### config.mk
export PLATFORM = ihp-sg13g2
export DESIGN_NAME = vending_fsm_param
export DESIGN_NICKNAME = d
export VERILOG_FILES = /design/src/rtl/vending_fsm_param.sv
export SDC_FILE = /design/constraint.sdc
export NUM_CORES = 1
export LEC_CHECK = 0
export BUFFER_PORTS_ARGS = -buffer_cell sg13g2_buf_2
export CAP_MARGIN = 20
export CORE_UTILIZATION = 51
export DETAILED_ROUTE_END_ITERATION = 8
export PLACE_DENSITY = 0.81
export SETUP_SLACK_MARGIN = 0.3
export SLEW_MARGIN = 20
export SYNTH_ARGS = -nofsm -noshare
export SYNTH_HDL_FRONTEND = slang
export SYNTH_SLANG_ARGS = --single-unit
### constraint.sdc
create_clock -name sys_clk -period 1.2 [get_ports sys_clk]
set_input_delay 0.06 -clock sys_clk [delete_from_list [all_inputs] [get_ports sys_clk]]
set_output_delay 0.06 -clock sys_clk [all_outputs]
set_load 0.1 [all_outputs]
### src/rtl/vending_fsm_param.sv
// vending_fsm_param
//   Coin-operated vending controller. Coins are counted in half-units and
//   accumulate as credit while the controller is in IDLE. When the credit
//   reaches the item price, it issues one vend pulse. Any excess becomes change.
//   A cancel request refunds the whole credit instead. Change and refunds are
//   paid out one half-unit per cycle in the CHANGE state.
//
// Parameters
//   PRICE_HALVES  item price in half-units (5 = 2.5)
//   CREDIT_W      width of the credit and change counters; must satisfy
//                 2**CREDIT_W > PRICE_HALVES + 6
//   CNT_W         width of the sold-item counter (wraps)
//
// Ports
//   sys_clk        rising-edge clock
//   sys_rst        synchronous active-high reset
//   pi_money_half  half-unit coin this cycle (1 half-unit)
//   pi_money_one   one-unit coin this cycle (2 half-units)
//   pi_money_two   two-unit coin this cycle (4 half-units)
//   pi_cancel      refund request
//   po_cola        registered one-cycle vend pulse
//   po_money       registered pulse, one half-unit of change per high cycle
//   po_busy        high while paying out change (state is not IDLE)
//   po_credit      accumulated credit in half-units
//   po_sold_cnt    items vended since reset, wraps modulo 2**CNT_W
module vending_fsm_param #(
  parameter int PRICE_HALVES = 5,
  parameter int CREDIT_W     = 4,
  parameter int CNT_W        = 16
) (
  input  logic                sys_clk,
  input  logic                sys_rst,
  input  logic                pi_money_half,
  input  logic                pi_money_one,
  input  logic                pi_money_two,
  input  logic                pi_cancel,
  output logic                po_cola,
  output logic                po_money,
  output logic                po_busy,
  output logic [CREDIT_W-1:0] po_credit,
  output logic [CNT_W-1:0]    po_sold_cnt
);

  typedef enum logic {
    IDLE   = 1'b0,
    CHANGE = 1'b1
  } state_t;

  localparam logic [CREDIT_W-1:0] PRICE = CREDIT_W'(PRICE_HALVES);

  state_t              state;
  logic [CREDIT_W-1:0] credit;
  logic [CREDIT_W-1:0] chg;
  logic [CREDIT_W-1:0] sum;

  // Value of the coins presented this cycle. Simultaneous coins all count.
  // The parameter rule on CREDIT_W makes sure credit + 7 cannot overflow.
  function automatic logic [CREDIT_W-1:0] coin_value(input logic half,
                                                     input logic one,
                                                     input logic two);
    logic [CREDIT_W-1:0] v;
    v = '0;
    if (half) v = v + CREDIT_W'(1);
    if (one)  v = v + CREDIT_W'(2);
    if (two)  v = v + CREDIT_W'(4);
    return v;
  endfunction

  always_comb begin
    sum = credit + coin_value(pi_money_half, pi_money_one, pi_money_two);
  end

  always_ff @(posedge sys_clk) begin
    if (sys_rst) begin
      state       <= IDLE;
      credit      <= '0;
      chg         <= '0;
      po_cola     <= 1'b0;
      po_money    <= 1'b0;
      po_sold_cnt <= '0;
    end else begin
      po_cola  <= 1'b0;
      po_money <= 1'b0;
      case (state)
        IDLE: begin
          // Cancel wins over a vend in the same cycle. Cancel with nothing
          // inserted leaves everything as it is.
          if (pi_cancel) begin
            if (sum != '0) begin
              credit <= '0;
              chg    <= sum;
              state  <= CHANGE;
            end
          end else if (sum >= PRICE) begin
            po_cola     <= 1'b1;
            credit      <= '0;
            chg         <= sum - PRICE;
            po_sold_cnt <= po_sold_cnt + CNT_W'(1);
            state       <= (sum != PRICE) ? CHANGE : IDLE;
          end else begin
            credit <= sum;
          end
        end
        CHANGE: begin
          // Coins and cancel are ignored while paying out.
          po_money <= 1'b1;
          chg      <= chg - CREDIT_W'(1);
          if (chg == CREDIT_W'(1)) state <= IDLE;
        end
        default: state <= IDLE;
      endcase
    end
  end

  assign po_busy   = (state == CHANGE);
  assign po_credit = credit;

endmodule

### ihp-sg13g2_excerpts/config.mk
# Some lines of ihp-sg13g2/config.mk
# The design's config.mk overrides what is set with ?=.
export DONT_USE_CELLS += \
sg13g2_lgcp_1 \
sg13g2_sighold \
sg13g2_slgcp_1 \
sg13g2_dfrbp_2
export IO_PLACER_V ?= Metal2
export IO_PLACER_H ?= Metal3
export MIN_ROUTING_LAYER    ?= Metal2
export MAX_ROUTING_LAYER    ?= Metal5
### ihp-sg13g2_excerpts/tech.lef
# Some lines of ihp-sg13g2/lef/sg13g2_tech.lef
LAYER Metal1
  TYPE ROUTING ;
  DIRECTION HORIZONTAL ;
  PITCH 0.42 ;
  WIDTH 0.16 ;
END Metal1
LAYER Metal2
  TYPE ROUTING ;
  DIRECTION VERTICAL ;
  PITCH 0.48 ;
  WIDTH 0.20 ;
END Metal2
LAYER Metal3
  TYPE ROUTING ;
  DIRECTION HORIZONTAL ;
  PITCH 0.42 ;
  WIDTH 0.20 ;
END Metal3
LAYER Metal4
  TYPE ROUTING ;
  DIRECTION VERTICAL ;
  PITCH 0.48 ;
  WIDTH 0.20 ;
END Metal4
LAYER Metal5
  TYPE ROUTING ;
  DIRECTION HORIZONTAL ;
  PITCH 0.42 ;
  WIDTH 0.20 ;
END Metal5
# Some lines of ihp-sg13g2/lef/sg13g2_stdcell.lef
SITE CoreSite
  CLASS CORE ;
  SIZE 0.48 BY 3.78 ;
END CoreSite
### ihp-sg13g2_excerpts/setRC.tcl
# Some lines of ihp-sg13g2/setRC.tcl
# Resistance in kohm and capacitance in pF, per um of wire. Final timing uses extracted values instead.
set_layer_rc -layer Metal2 -resistance 2.53519E-03 -capacitance 1.69121E-04
set_layer_rc -layer Metal3 -resistance 1.54329E-03 -capacitance 1.82832E-04
set_layer_rc -layer Metal4 -resistance 6.31424E-04 -capacitance 1.66454E-04
set_layer_rc -layer Metal5 -resistance 6.84051E-04 -capacitance 8.57431E-05
set_wire_rc -signal -resistance 2.07259E-03 -capacitance 1.73072E-04
set_wire_rc -clock -resistance 2.48603E-03 -capacitance 1.44812E-04
### ihp-sg13g2_excerpts/cells.lib
/* Excerpt of the cell library that the flow read, with its values unchanged. It holds, for a
   selection of cell families, the type with the most total area after synthesis of the first run.
   It also covers part of the worst setup path after synthesis of the first run. Some of that path's
   arcs have their delay table, in full. Everything else is left out. */
/* ihp-sg13g2/lib/sg13g2_stdcell_typ_1p20V_25C.lib */
library (sg13g2_stdcell_typ_1p20V_25C) {
  delay_model : table_lookup;
  capacitive_load_unit (1,pf);
  leakage_power_unit : "1pW";
  time_unit : "1ns";
  voltage_unit : "1V";
  nom_temperature : 25;
  nom_voltage : 1.2;
  operating_conditions (sg13g2_stdcell_typ_1p20V_25C) {
    process : 1;
    temperature : 25;
    voltage : 1.2;
  }
  lu_table_template (TIMING_DELAY_7x7ds1) {
    variable_1 : input_net_transition;
    variable_2 : total_output_net_capacitance;
  }
  cell (sg13g2_a21oi_1) {
    area : 9.072;
    pin (Y) {
      direction : "output";
      function : "!((A1*A2)+B1)";
      timing () {
        related_pin : "A2";
        timing_sense : negative_unate;
        timing_type : combinational;
        cell_rise (TIMING_DELAY_7x7ds1) {
          index_1 ("0.0186, 0.0966, 0.174, 0.3294, 0.6408, 1.263, 2.5074");
          index_2 ("0.001, 0.0234, 0.039, 0.0648, 0.108, 0.18, 0.3");
          values ( \
            "0.0549455, 0.186451, 0.276798, 0.42621, 0.675843, 1.09195, 1.7847", \
            "0.0831245, 0.219637, 0.310125, 0.459486, 0.709508, 1.12567, 1.81979", \
            "0.100136, 0.247476, 0.338835, 0.488364, 0.738427, 1.15533, 1.84734", \
            "0.12236, 0.296557, 0.393826, 0.546295, 0.796906, 1.21322, 1.90683", \
            "0.149599, 0.375366, 0.487611, 0.654506, 0.914106, 1.33362, 2.02739", \
            "0.180584, 0.486707, 0.627909, 0.826543, 1.11728, 1.56075, 2.26428", \
            "0.221985, 0.635455, 0.826465, 1.08257, 1.43728, 1.94731, 2.70578" \
          );
        }
      }
    }
    pin (A1) {
      direction : "input";
      capacitance : 0.00301392;
    }
    pin (A2) {
      direction : "input";
      capacitance : 0.00304949;
    }
    pin (B1) {
      direction : "input";
      capacitance : 0.00287829;
    }
  }
  cell (sg13g2_and2_2) {
    area : 10.8864;
    pin (X) {
      direction : "output";
      function : "(A*B)";
      timing () {
        related_pin : "A";
        timing_sense : positive_unate;
        timing_type : combinational;
        cell_rise (TIMING_DELAY_7x7ds1) {
          index_1 ("0.0186, 0.0966, 0.174, 0.3294, 0.6408, 1.263, 2.5074");
          index_2 ("0.001, 0.0468, 0.078, 0.1296, 0.216, 0.36, 0.6");
          values ( \
            "0.0820807, 0.159907, 0.203916, 0.275894, 0.395791, 0.595289, 0.927413", \
            "0.118442, 0.19711, 0.241118, 0.313148, 0.432952, 0.632504, 0.964502", \
            "0.144467, 0.225039, 0.269157, 0.341088, 0.460988, 0.660486, 0.993144", \
            "0.182449, 0.26686, 0.310517, 0.38244, 0.502466, 0.701372, 1.03367", \
            "0.23521, 0.328383, 0.37218, 0.443671, 0.562209, 0.760825, 1.09278", \
            "0.306442, 0.415833, 0.461847, 0.532135, 0.650169, 0.848118, 1.17892", \
            "0.401213, 0.535841, 0.585831, 0.658504, 0.77806, 0.974555, 1.30447" \
          );
        }
      }
    }
    pin (A) {
      direction : "input";
      capacitance : 0.00253864;
    }
    pin (B) {
      direction : "input";
      capacitance : 0.00255322;
    }
  }
  cell (sg13g2_dfrbpq_1) {
    area : 48.9888;
    cell_leakage_power : 510.516;
    pin (Q) {
      direction : "output";
      function : "IQ";
      timing () {
        related_pin : "CLK";
        timing_sense : non_unate;
        timing_type : rising_edge;
        cell_rise (TIMING_DELAY_7x7ds1) {
          index_1 ("0.0186, 0.0966, 0.174, 0.3294, 0.6408, 1.263, 2.5074");
          index_2 ("0.001, 0.0234, 0.039, 0.0648, 0.108, 0.18, 0.3");
          values ( \
            "0.156312, 0.221556, 0.264872, 0.336742, 0.456284, 0.655461, 0.98727", \
            "0.193883, 0.259702, 0.303134, 0.374646, 0.494267, 0.693571, 1.02603", \
            "0.219552, 0.28525, 0.328671, 0.400172, 0.519756, 0.718981, 1.05283", \
            "0.258003, 0.323679, 0.367198, 0.438686, 0.558207, 0.75734, 1.0894", \
            "0.313349, 0.378983, 0.422406, 0.494019, 0.613563, 0.812697, 1.14462", \
            "0.389671, 0.455303, 0.498808, 0.570266, 0.689911, 0.889149, 1.22102", \
            "0.492522, 0.55849, 0.601935, 0.673454, 0.793027, 0.992345, 1.32417" \
          );
        }
      }
    }
    pin (CLK) {
      direction : "input";
      capacitance : 0.00276968;
    }
    pin (D) {
      direction : "input";
      capacitance : 0.00141962;
    }
    pin (RESET_B) {
      direction : "input";
      capacitance : 0.00508666;
    }
    ff (IQ,IQN) {
      clear : "RESET_B'";
      clocked_on : "CLK";
      next_state : "D";
    }
  }
  cell (sg13g2_nor2_1) {
    area : 7.2576;
    cell_leakage_power : 82.9235;
    pin (Y) {
      direction : "output";
      function : "!(A+B)";
    }
    pin (A) {
      direction : "input";
      capacitance : 0.00304068;
    }
    pin (B) {
      direction : "input";
      capacitance : 0.00291906;
    }
  }
  cell (sg13g2_o21ai_1) {
    area : 9.072;
    cell_leakage_power : 126.64;
    pin (Y) {
      direction : "output";
      function : "!((A1+A2)*B1)";
    }
    pin (A1) {
      direction : "input";
      capacitance : 0.00337155;
    }
    pin (A2) {
      direction : "input";
      capacitance : 0.0033406;
    }
    pin (B1) {
      direction : "input";
      capacitance : 0.00320963;
    }
  }
  cell (sg13g2_xor2_1) {
    area : 14.5152;
    cell_leakage_power : 184.817;
    pin (X) {
      direction : "output";
      function : "(A^B)";
    }
    pin (A) {
      direction : "input";
      capacitance : 0.00574527;
    }
    pin (B) {
      direction : "input";
      capacitance : 0.00513561;
    }
  }
}
# --- After elaboration in Yosys (flattened, before gate mapping) ---
# Index checks and enable logic that the tools add are counted.
word_totals:
  register_bits: 27
  latch_bits: 0
  mem_bits_rw: 0
  romBits: 0
  output_inout_bits: 23
  word_cells: 43
  mem_count: 0
op_classes:
  addsub: 6
  multipliers: 0
  div_mod_pow: 0
  magnitude_cmp: 1
  eq_ne: 5
  shifts: 0
  muxes: 18
  bitwise: 2
  n_reduce_logical: 5
op_table:
  columns: ["operator", "n"]
  rows:
  - ["4-bit two-way mux", 8]
  - ["16-bit by 1-bit adder with 16-bit output, second input constant", 1]
  - ["1-bit two-way mux", 8]
  - ["4-bit case mux with 2 select lines", 1]
  - ["3-bit != test, second input constant", 2]
  - ["4-bit by 2-bit adder with 4-bit output, second input constant", 1]
  - ["4-bit by 3-bit adder with 4-bit output, second input constant", 1]
  - ["4-bit adder", 1]
  - ["4-bit by 1-bit == test with 1-bit output, second input constant", 1]
  - ["4-bit by 3-bit greater-or-equal comparator with 1-bit output, second input constant", 1]
  - ["4-bit by 3-bit != test with 1-bit output, second input constant", 1]
  - ["2-bit AND reduction", 2]
  - ["4-bit nonzero test", 1]
  - ["4-bit by 1-bit subtractor with 4-bit output, second input constant", 1]
  - ["4-bit by 3-bit subtractor with 4-bit output, second input constant", 1]
  - ["3-bit AND reduction", 1]
  - ["3-bit OR reduction", 1]
  - ["2-bit by 1-bit != test with 1-bit output, second input constant", 1]
  - ["1-bit NOT", 2]
  - ["1-bit case mux with 2 select lines", 1]

# --- Depth between registers and ports, before layout ---
# Gate-level depths: netlist of the first run.
depth:
  depth_word: 11
  ltp_mapped: 9
  mapped_depth_nobuf: 6

# --- Least setup slack after synthesis of the first run ---
# No wires, ideal clock.
synth_path:
  kind: "register -> register"
  startpoint: "reg po_sold_cnt[0]"
  endpoint: "reg po_sold_cnt[15]"
  arrival_time_ns: 1.570
  path_slack_ns: -0.494
  path_stages_with_launch: 8
  path_buffers: 1
  synth_period_minus_slack_ns: 1.694
  path_cell_list: "dfrbpq_1 and2_2 and4_2 and4_1 buf_8 nand4_1 or3_1 a21oi_1"
synth_via:
  elab_chain_len: 1
synth_lines:
  columns: ["element", "line", "source"]
  rows:
  - ["start, declared", "41", "output logic [CNT_W-1:0] po_sold_cnt"]
  - ["start signal, assigned", "98", "po_sold_cnt <= po_sold_cnt + CNT_W'(1);"]
  - ["16-bit by 1-bit adder with 16-bit output", "98", null]
# No other way between the ends.
# A chain may end at the register's enable or synchronous reset.

# --- Worst setup path in the final report of the first run ---
layout_path:
  startpoint: "reg credit[2], in the netlist po_credit[2]"
  endpoint: "reg po_sold_cnt[15]"
layout_via:
  elab_chain_len: 3
layout_lines:
  columns: ["element", "line", "source"]
  rows:
  - ["start, declared", "52", "logic [CREDIT_W-1:0] credit;"]
  - ["start signal, assigned", "101", "credit <= sum;"]
  - ["4-bit adder", "70", "sum = credit + coin_value(pi_money_half, pi_money_one, pi_money_two);"]
  - ["4-bit by 3-bit greater-or-equal comparator with 1-bit output", "94", "end else if (sum >= PRICE) begin"]
  - ["3-bit AND reduction (no line)", null, null]
# No other way between the ends.

# --- The excerpt's cells in the synthesized netlist of the first run ---
synth_cell_usage:
  columns: ["cell", "n", "area_um2"]
  rows:
  - ["dfrbpq_1", 26, 1273.7]
  - ["xor2_1", 15, 217.7]
  - ["nor2_1", 21, 152.4]
  - ["o21ai_1", 13, 117.9]
  - ["a21oi_1", 12, 108.9]
  - ["and2_2", 1, 10.9]
  - ["other types (28)", 105, 1099.3]
  - ["all cells", 193, 2980.8]

# --- Slew, load and delay along the worst setup path after synthesis of the first run ---
# No wires, ideal clock.
synth_launch:
  kind: "register -> register"
  launch_clk_at_ns: 0.0000
synth_path_arcs:
  columns: ["cell", "arc", "edges", "in_slew_ns", "fanout", "load_cap_pF", "cell_delay_ns"]
  rows:
  - ["dfrbpq_1", "CLK -> Q", "rise -> rise", 0.0000, 4, 0.1111, 0.4559]
  - ["and2_2", "A -> X", "rise -> rise", 0.4548, 4, 0.0119, 0.2246]
  - ["and4_2", "D -> X", "rise -> rise", 0.0587, 5, 0.0150, 0.2130]
  - ["and4_1", "C -> X", "rise -> rise", 0.0781, 1, 0.0087, 0.1860]
  - ["buf_8", "A -> X", "rise -> rise", 0.0708, 6, 0.0187, 0.0882]
  - ["nand4_1", "C -> Y", "rise -> fall", 0.0253, 3, 0.0105, 0.1572]
  - ["or3_1", "C -> X", "fall -> fall", 0.2151, 1, 0.0030, 0.1805]
  - ["a21oi_1", "A2 -> Y", "fall -> rise", 0.0384, 1, 0.0014, 0.0645]
synth_capture:
  arrival_time_ns: 1.5699
  required_ns: 1.0759
  path_slack_ns: -0.4940

==> results.yml, run 1 <==
yosys:
  ys_seq_elements: 26
  postSynthAreaPerCell_um2: 15.4
  ys_warn_count: 1
  netlist_instances: 193
  synth-seq-area-share_pct: 42.7
  synth_top_area_share_pct: 42.7
  yosysTopAreaCell: "dfrbpq_1"
  synth_area_um2: 2980
  yosys-top-cells-area: "dfrbpq_1 43%, xor2_1 7.3%, nor2_1 5.1%"
  synth_cell_type_count: 34
detailed_routing:
  wl_per_cell_um: 20.2
  drtPass1Iterations: 4
  drc: 0
  drt_iter0_drc: 178
  wl_um: 5890
  vias_per_cell: 5.50
  ant_nets: 0
  vias: 1601
floorplanning:
  fp.dieH_um: 111
  nWellTaps: 0
  initial_utilization_pct: 54.7
  ios: 29
  rows: 19
  core_um2: 5450
  dieArea_um2: 12400
  die_w_um: 111
finish:
  mostFrequentLayoutCells: "39 x buf_1, 34 x buf_2, 26 x tiehi"
  layout_commonest_cell: "buf_1"
  antennaDiodeCount: 0
  nets: 296
  drive_gt1_share_pct: 25.1
  areaGrowthSynthToFinish_pct: 31.4
timing:
  slew-limit-headroom_pct: 91.2
  min_period_over_period_pct: 113
  period_needed_ps: 1350
  fin_skew_ps: 5.32
  finalSetupViolCount: 21
  worst_pin_slew_ps: 220
  slew_violations: 0
  timing.final.ws_setup_ps: -152
  timing.hold.ws_ps: 9.67
  rsz0062_at_grt: "yes"
  drv_fanout: 0
  hold_viol_final: 0
  fmax_mhz: 740
setup_path:
  cp_slowest_cell: "dfrbpq_2"
  worstPathMaxFanout: 5
  arrival_ps: 1420
  critPathBufInv: 2
  max_stage_delay_ps: 220
  critPathTopFamily: "compound AO/OA/AOI/OAI gates"
  cp_common_cell: "buf_2"
  rr_worst_depth: 8
  endpoint_kind: "register"
  reg2reg_slack_ps: -150
  regToRegStartpoint: "po_credit[2]$_SDFFE_PP0P_"
  crit_chain: "nor2_2 > a21o_1 > a221oi_1 > buf_2 > nand4_1 > buf_2 > o21ai_1 > a21oi_1"
  start_kind: "register"
  reg2reg_to: "po_sold_cnt[15]$_SDFFE_PP0P_"
  cp.depth: 8
  required_ps: 1270
  critPathKind: "register to register"
grt:
  grt_pass1_vias: 1494
  grt_use_total_pct: 6.52
  grt_pass1_wl_um: 9160
  gr-total-overflow: 0
  grt_max_degree: 9
  antenna_found_initial: 0
min_path:
  min_to: "po_sold_cnt[14]$_SDFFE_PP0P_"
  min_from: "sys_rst"
  hold_path_depth: 2
  worstHoldPathType: "input pin to register"
placed_design:
  gp_routability_congestion: 0.473
  pre_cts_slack_ps: -83.2
  dp_hpwl_um: 4230
  port_buffers: 27
clocking:
  clk_latency_ps: 190
  postCtsHoldBufs: 0
  cts_made_buffers: 5
  ctsHtreeMaxLevel: 2
  clockBufferDepth: 2
  cts.clk_slew.worst_paths_ps: 50
  cts-root-buf: "buf_4"
  cts_tree: "done"
  cts_sinks: 26
flow_run:
  drv_cap: 0
power_and_ir_drop:
  cellLeakagePower_nw: 118
  ir_drop_mv: 6.80
  power_density_nw_per_um2: 533
status:
  failed_checks: "setup timing"
  status: "finished with violations"
where the power goes:
part / switching (W) / internal [W]
registers: 0.0000261 / 0.00124
clock network: 0.000190 / 0.000169
logic: 0.000280 / 0.000187
state kept, by name, indices dropped and copies added (netlist names):
register / flops
po_credit: 3
po_money: 1
po_sold_cnt: 16
chg: 4
po_cola: 1
po_busy: 1
how the worst max path moves through the flow:
| stage | from | to | slack (ps) |
|---|---|---|---|
| after global placement | po_credit[2]$_SDFFE_PP0P_ | po_sold_cnt[15]$_SDFFE_PP0P_ | -10 |
| after CTS | po_credit[2]$_SDFFE_PP0P_ | po_sold_cnt[15]$_SDFFE_PP0P_ | -20 |
| after detailed placement | po_credit[2]$_SDFFE_PP0P_ | po_sold_cnt[15]$_SDFFE_PP0P_ | -80 |
| after floorplan | po_sold_cnt[0]$_SDFFE_PP0P_ | po_sold_cnt[15]$_SDFFE_PP0P_ | -300 |
| final | po_credit[2]$_SDFFE_PP0P_ | po_sold_cnt[15]$_SDFFE_PP0P_ | -150 |
| after global routing | po_credit[2]$_SDFFE_PP0P_ | po_sold_cnt[14]$_SDFFE_PP0P_ | -180 |
cells in the mapped netlist:
master    count
dfrbpq_1     26
nor2_1       21
xor2_1       15
nand2_1      14
o21ai_1      13
a21oi_1      12
and2_1        9
xnor2_1       8
a22oi_1       6
buf_1         6
nand3_1       6
nor3_1        6
inv_1         5
nand4_1       5
a21o_1        4
buf_2         4
or2_1         4
a221oi_1      3
nand2b_1      3
nand3b_1      3
or3_1         3
buf_4         2
buf_8         2
mux2_1        2
or4_1         2
and2_2        1
and3_1        1
and4_1        1
and4_2        1
nor2_2        1
nor2b_1       1
nor4_1        1
tiehi         1
tielo         1
routing by layer:
| metal | GRT usage, % | wire, µm | vias up |
|---|---|---|---|
| Metal3 | 9.37 | 2400 | 50 |
| Metal2 | 17.8 | 3190 | 696 |
| Metal4 | 0 | 285 | 2 |
| Metal5 | 0 | 6 | - |
| Metal1 | - | - | 853 |
logic make-up after synthesis:
group	share of synthesized area, %
DFF	42.7
muxes	1.22
AOI/OAI and AO/OA	13.0
other	0.487
and+or+nand+nor	25.3
xor gates and xnor gates	11.2
buffers and inverters	6.15
per-stage QoR:
stage	util, %	cells	area, µm²	power [W]	TNS, ps
after floorplan	-	218	3280	0.00160	-2550
after detailed placement	65.2	261	3550	0.00168	-184
after global placement	65.2	261	3550	0.00167	-10.7
final	71.9	291	3920	0.00209	-1240
after global routing	71.9	291	3920	0.00218	-2540
after CTS	69.2	279	3770	0.00205	-65.7
final cells by class:
cell class / instances / area [µm²]
Fill cell: 264 / 1530
Clock buffer: 6 / 79.8
Tie cell: 27 / 196
Timing Repair Buffer: 79 / 731
Sequential cell: 26 / 1290
Inverter: 5 / 27.2
Multi-Input combinational cell: 146 / 1580
Clock inverter: 2 / 10.9
timing repair:
item | in CTS | in global routing
setup buffers | 10 | 12
pin swaps | 15 | 8
resized for setup | 10 | 9
endpoints found under the setup margin | 25 | 27
No activity file was read; power rests on OpenSTA's default activity.
==> inputs of run 2 (changes only) <==
Settings changed: GPL_TIMING_DRIVEN set to 0, MAX_ROUTING_LAYER set to Metal4.
==> run 2 against run 1 <==
Net effect: the flow still finishes with violations (setup timing); clock skew grew 8.2 ps; die area is the same; total power is 0.81% higher; hold slack gained 71 ps; critical path depth is the same; non-clock buffer count fell by 12; core utilization grew 0.43 points; routed wire length grew 2.7%; sequential cell count did not move; count of clock-buffer cells in the layout unchanged; worst setup slack gained 34 ps; maximum frequency grew 2.6%; critical endpoint is now chg[0]$_SDFFE_PP0P_; largest cell class unchanged.
==> results.yml, run 2 (synthesis results as in run 1) <==
finish:
  fin_cells: 279
  multi_input_comb_area_um2: 1590
  largest_register_ff_count: 16
  drive_gt1_share_pct: 26.5
  ff_latch_area_um2: 1290
  nFillCells: 264
  layout_commonest_cell: "buf_1"
  areaGrowthSynthToFinish_pct: 32.2
  final_area_um2: 3940
  mostFrequentLayoutCells: "29 x buf_1, 28 x buf_2, 26 x tiehi"
  nets: 284
  top_register: "po_sold_cnt"
  antennaDiodeCount: 0
floorplanning:
  initial_utilization_pct: 54.7
  fp.dieH_um: 111
  core_um2: 5450
  dieArea_um2: 12400
  rows: 19
  die_w_um: 111
  nWellTaps: 0
  ios: 29
setup_path:
  endpoint_kind: "register"
  start_kind: "register"
  required_ps: 1270
  reg2reg_slack_ps: -120
  critPathKind: "register to register"
  worstPathMaxFanout: 7
  arrival_ps: 1380
  rr_worst_depth: 8
power_and_ir_drop:
  internal_power_w: 0.00160
  power_density_nw_per_um2: 534
  finalPower_w: 0.00210
  p_switching_w: 0.000508
  seq_power_share_pct: 60.1
  ir_drop_mv: 4.95
  power_frac_clock_pct: 17.3
  power_frac_comb_pct: 22.6
  cellLeakagePower_nw: 119
  switching_share_pct: 24.1
clocking:
  ctsHtreeMaxLevel: 2
  cts_tree: "done"
  clk_latency_ps: 200
  cts_sinks: 26
  clockBufferDepth: 2
  cts_made_buffers: 5
  cts-root-buf: "buf_4"
  cts.clk_slew.worst_paths_ps: 60
placed_design:
  dp.cells: 247
  gp_routability_congestion: 0.583
  port_buffers: 23
  placed_area_um2: 3530
  dp_hpwl_um: 4010
detailed_routing:
  drc: 0
  wl_um: 6050
  vias_per_cell: 5.66
  drt_iter0_drc: 112
  ant_nets: 0
  drtPass1Iterations: 4
  vias: 1580
  wl_per_cell_um: 21.7
timing:
  timing.hold.ws_ps: 80.8
  slew_violations: 0
  fmax_mhz: 759
  hold_viol_final: 0
  tns_ps: -1780
  period_needed_ps: 1320
  min_period_over_period_pct: 110
  rsz0062_at_grt: "yes"
  slew-limit-headroom_pct: 89.7
  worst_pin_slew_ps: 258
  drv_fanout: 0
  finalSetupViolCount: 24
  timing.final.ws_setup_ps: -118
  fin_skew_ps: 13.5
min_path:
  worstHoldPathType: "input pin to register"
  hold_path_depth: 2
grt:
  grt_max_degree: 9
  grt_pass1_vias: 1523
  metal2_usage_pct: 17.3
  top_usage_layer: "Metal2"
  grt_use_total_pct: 9.29
  antenna_found_initial: 0
  use_metal4_pct: 0
  gr-total-overflow: 0
  grt_pass1_wl_um: 9320
  use_metal3_pct: 10.2
flow_run:
  drv_cap: 0
status:
  status: "finished with violations"
  failed_checks: "setup timing"
## run 2: final cells by class
cell class              count  area share, %
plain buffers              14           5.48
clock buffers               6           2.03
clock inverters             2          0.276
inverters                   5          0.691
multi-input cells         146           40.5
flip-flops and latches     26           32.7
tie cells                  27           4.97
repair buffers             53           13.4
## run 2: layer usage
metal,vias to the layer above,routed length [µm]
Metal1,824,-
Metal2,708,3330
Metal3,48,2480
Metal4,0,237
Metal5,-,0
## run 2: final timing paths
kind	start	end
max reg2reg	po_credit[2]$_SDFFE_PP0P_	chg[0]$_SDFFE_PP0P_
min reg2reg	chg[3]$_SDFFE_PP0P_	chg[3]$_SDFFE_PP0P_
min	sys_rst	po_sold_cnt[15]$_SDFFE_PP0P_
max	po_credit[2]$_SDFFE_PP0P_	chg[0]$_SDFFE_PP0P_
## run 2: timing repair
| action | 4_1_cts | 5_1_grt |
|---|---|---|
| cloned | 0 | 0 |
| hold endpoints to repair | 0 | 0 |
| setup buffers | 16 | 8 |
| pin swaps | 15 | 8 |
| gates resized for setup | 15 | 6 |
| hold buffers | 0 | 0 |
| endpoints found under the setup margin | 25 | 25 |
## run 2: metrics by stage
stage	worst slack [ps]	util [%]
after floorplan	-298	-
after global routing	-218	72.4
after global placement	-132	64.0
after detailed placement	-397	64.8
after CTS	-103	70.7
final	-118	72.4
## run 2: power groups by stage
stage	registers [W]	clock network [W]	logic, W
after floorplan	0.00135	0	0.000254
after global placement	0.00128	0	0.000388
after detailed placement	0.00128	0	0.000397
after CTS	0.00126	0.000376	0.000445
after global routing	0.00127	0.000416	0.000510
final	0.00127	0.000364	0.000474
## run 2: worst max-delay path: stages (launching register included)
cell and delay (ps):
dfrbpq_2 220, buf_2 100, xnor2_1 120, nor4_1 220, or4_1 190, buf_8 90, o21ai_1 60, mux2_1 120
a21oi_1 70
==> inputs of run 3 (changes only) <==
Settings changed: CORE_UTILIZATION 51 to 57, PLACE_DENSITY 0.81 to 0.86.
Clock period 1.2 ns to 1.5 ns, I/O delays scaled along.
==> run 3 against run 2 <==
Net effect: the run now ends clean; largest power group unchanged; clock skew is 10 ps lower; hold slack better by 7.2 ps; global-route usage is 1.6 points higher; sequential power is 20% lower; highest routed layer unchanged; critical path depth is 1 higher; total power is 18% lower; combinational power is 10% lower; critical endpoint is now po_credit[2]$_SDFFE_PP0P_; via count is 6.1% higher; non-clock buffer count is 2 higher; cell count is 0.72% higher.
==> results.yml, run 3 (synthesis results as in run 1) <==
grt:
  grt_pass1_wl_um: 9810
  grt_max_degree: 9
  grt_use_total_pct: 10.9
  gr-total-overflow: 0
  antenna_found_initial: 0
  grt_pass1_vias: 1583
setup_path:
  arrival_ps: 1430
  start_kind: "register"
  worstPathMaxFanout: 7
  critPathKind: "register to register"
  endpoint_kind: "register"
  required_ps: 1570
status:
  status: "complete, no violations"
placed_design:
  port_buffers: 23
  dp_hpwl_um: 4150
  gp_routability_congestion: 0.608
  placed_area_um2: 3530
finish:
  multi_input_comb_area_um2: 1600
  top_register: "po_sold_cnt"
  mostFrequentLayoutCells: "28 x buf_2, 26 x tiehi, 24 x buf_1"
  ff_latch_area_um2: 1290
  antennaDiodeCount: 0
  layout_commonest_cell: "buf_2"
  largest_register_ff_count: 16
  final_area_um2: 4080
  nFillCells: 173
  nets: 286
  drive_gt1_share_pct: 28.8
  areaGrowthSynthToFinish_pct: 36.7
timing:
  finalSetupViolCount: 0
  hold_viol_final: 0
  tns_ps: 0
  fin_skew_ps: 3.55
  min_period_over_period_pct: 90.6
  drv_fanout: 0
  slew_violations: 0
  rsz0062_at_grt: "yes"
  worst_pin_slew_ps: 234
  period_needed_ps: 1360
  timing.hold.ws_ps: 88.0
  fmax_mhz: 736
  slew-limit-headroom_pct: 90.7
floorplanning:
  initial_utilization_pct: 60.9
  core_um2: 4900
  rows: 18
  ios: 29
  fp.dieH_um: 107
  dieArea_um2: 11500
  nWellTaps: 0
  die_w_um: 107
power_and_ir_drop:
  power_density_nw_per_um2: 423
  cellLeakagePower_nw: 87.7
  ir_drop_mv: 4.02
detailed_routing:
  wl_metal4_um: 560
  wl_metal3_um: 2590
  wl_per_cell_um: 23.6
  drt_iter0_drc: 163
  drc: 0
  ant_nets: 0
  wl_um: 6620
  vias_per_cell: 5.96
  drtPass1Iterations: 4
  metal2_length_um: 3470
  vias: 1676
clocking:
  ctsHtreeMaxLevel: 2
  cts.clk_slew.worst_paths_ps: 50
  clockBufferDepth: 2
  cts-root-buf: "buf_4"
  cts_tree: "done"
  clk_latency_ps: 200
  cts_sinks: 26
  cts_made_buffers: 5
flow_run:
  drv_cap: 0
min_path:
  worstHoldPathType: "input pin to register"
[run 3: critical path: stages (launching register included)]
cell      delay, ps
dfrbpq_2        210
buf_8            80
buf_16           70
buf_8            70
nand2b_1         40
a221oi_1        110
or4_1           260
buf_8           100
or4_1           210
a21oi_1          80
[run 3: cell type report]
cell class	count	area share, %
sequential	26	31.7
tie	27	4.81
multi-input combinational	146	39.2
clock inverter	2	0.267
timing repair buffer	55	16.1
buffer	14	5.30
inverter	5	0.712
clock buffer	6	1.96
[run 3: metal layers]
metal   track usage (%)  part of all wire [%]
Metal4            0.468                   8.5
Metal2             20.5                    52
Metal5                -                     0
Metal3             11.4                    39
[run 3: final timing paths]
path,start,endpoint,slack (ps),cells past startpoint
setup reg to reg,po_credit[1]$_SDFFE_PP0P_,po_credit[2]$_SDFFE_PP0P_,140,9
hold reg to reg,po_sold_cnt[15]$_SDFFE_PP0P_,po_sold_cnt[15]$_SDFFE_PP0P_,320,2
hold / removal,sys_rst,po_sold_cnt[15]$_SDFFE_PP0P_,90,2
setup / recovery,po_credit[1]$_SDFFE_PP0P_,po_credit[2]$_SDFFE_PP0P_,140,9
[run 3: what timing repair did]
action	in CTS	in global routing
pin swaps	16	12
gates resized for setup	10	23
hold buffers	0	0
cloned	0	0
endpoints found under the setup margin	25	25
setup buffers	21	5
[run 3: power by group]
part	switching, W	internal, W
combinational	0.000244	0.000181
clock	0.000150	0.000135
sequential	0.0000235	0.000989
[run 3: through the flow]
step / setup WS (ps) / util [%] / power [W] / instances
detailed placement: -83.3 / 72.1 / 0.00135 / 247
floorplan: 2.43 / - / 0.00128 / 218
CTS: 212 / 78.9 / 0.00166 / 276
global placement: 169 / 71.2 / 0.00133 / 241
finish: 141 / 83.2 / 0.00172 / 281
global route: 77.8 / 83.2 / 0.00178 / 281
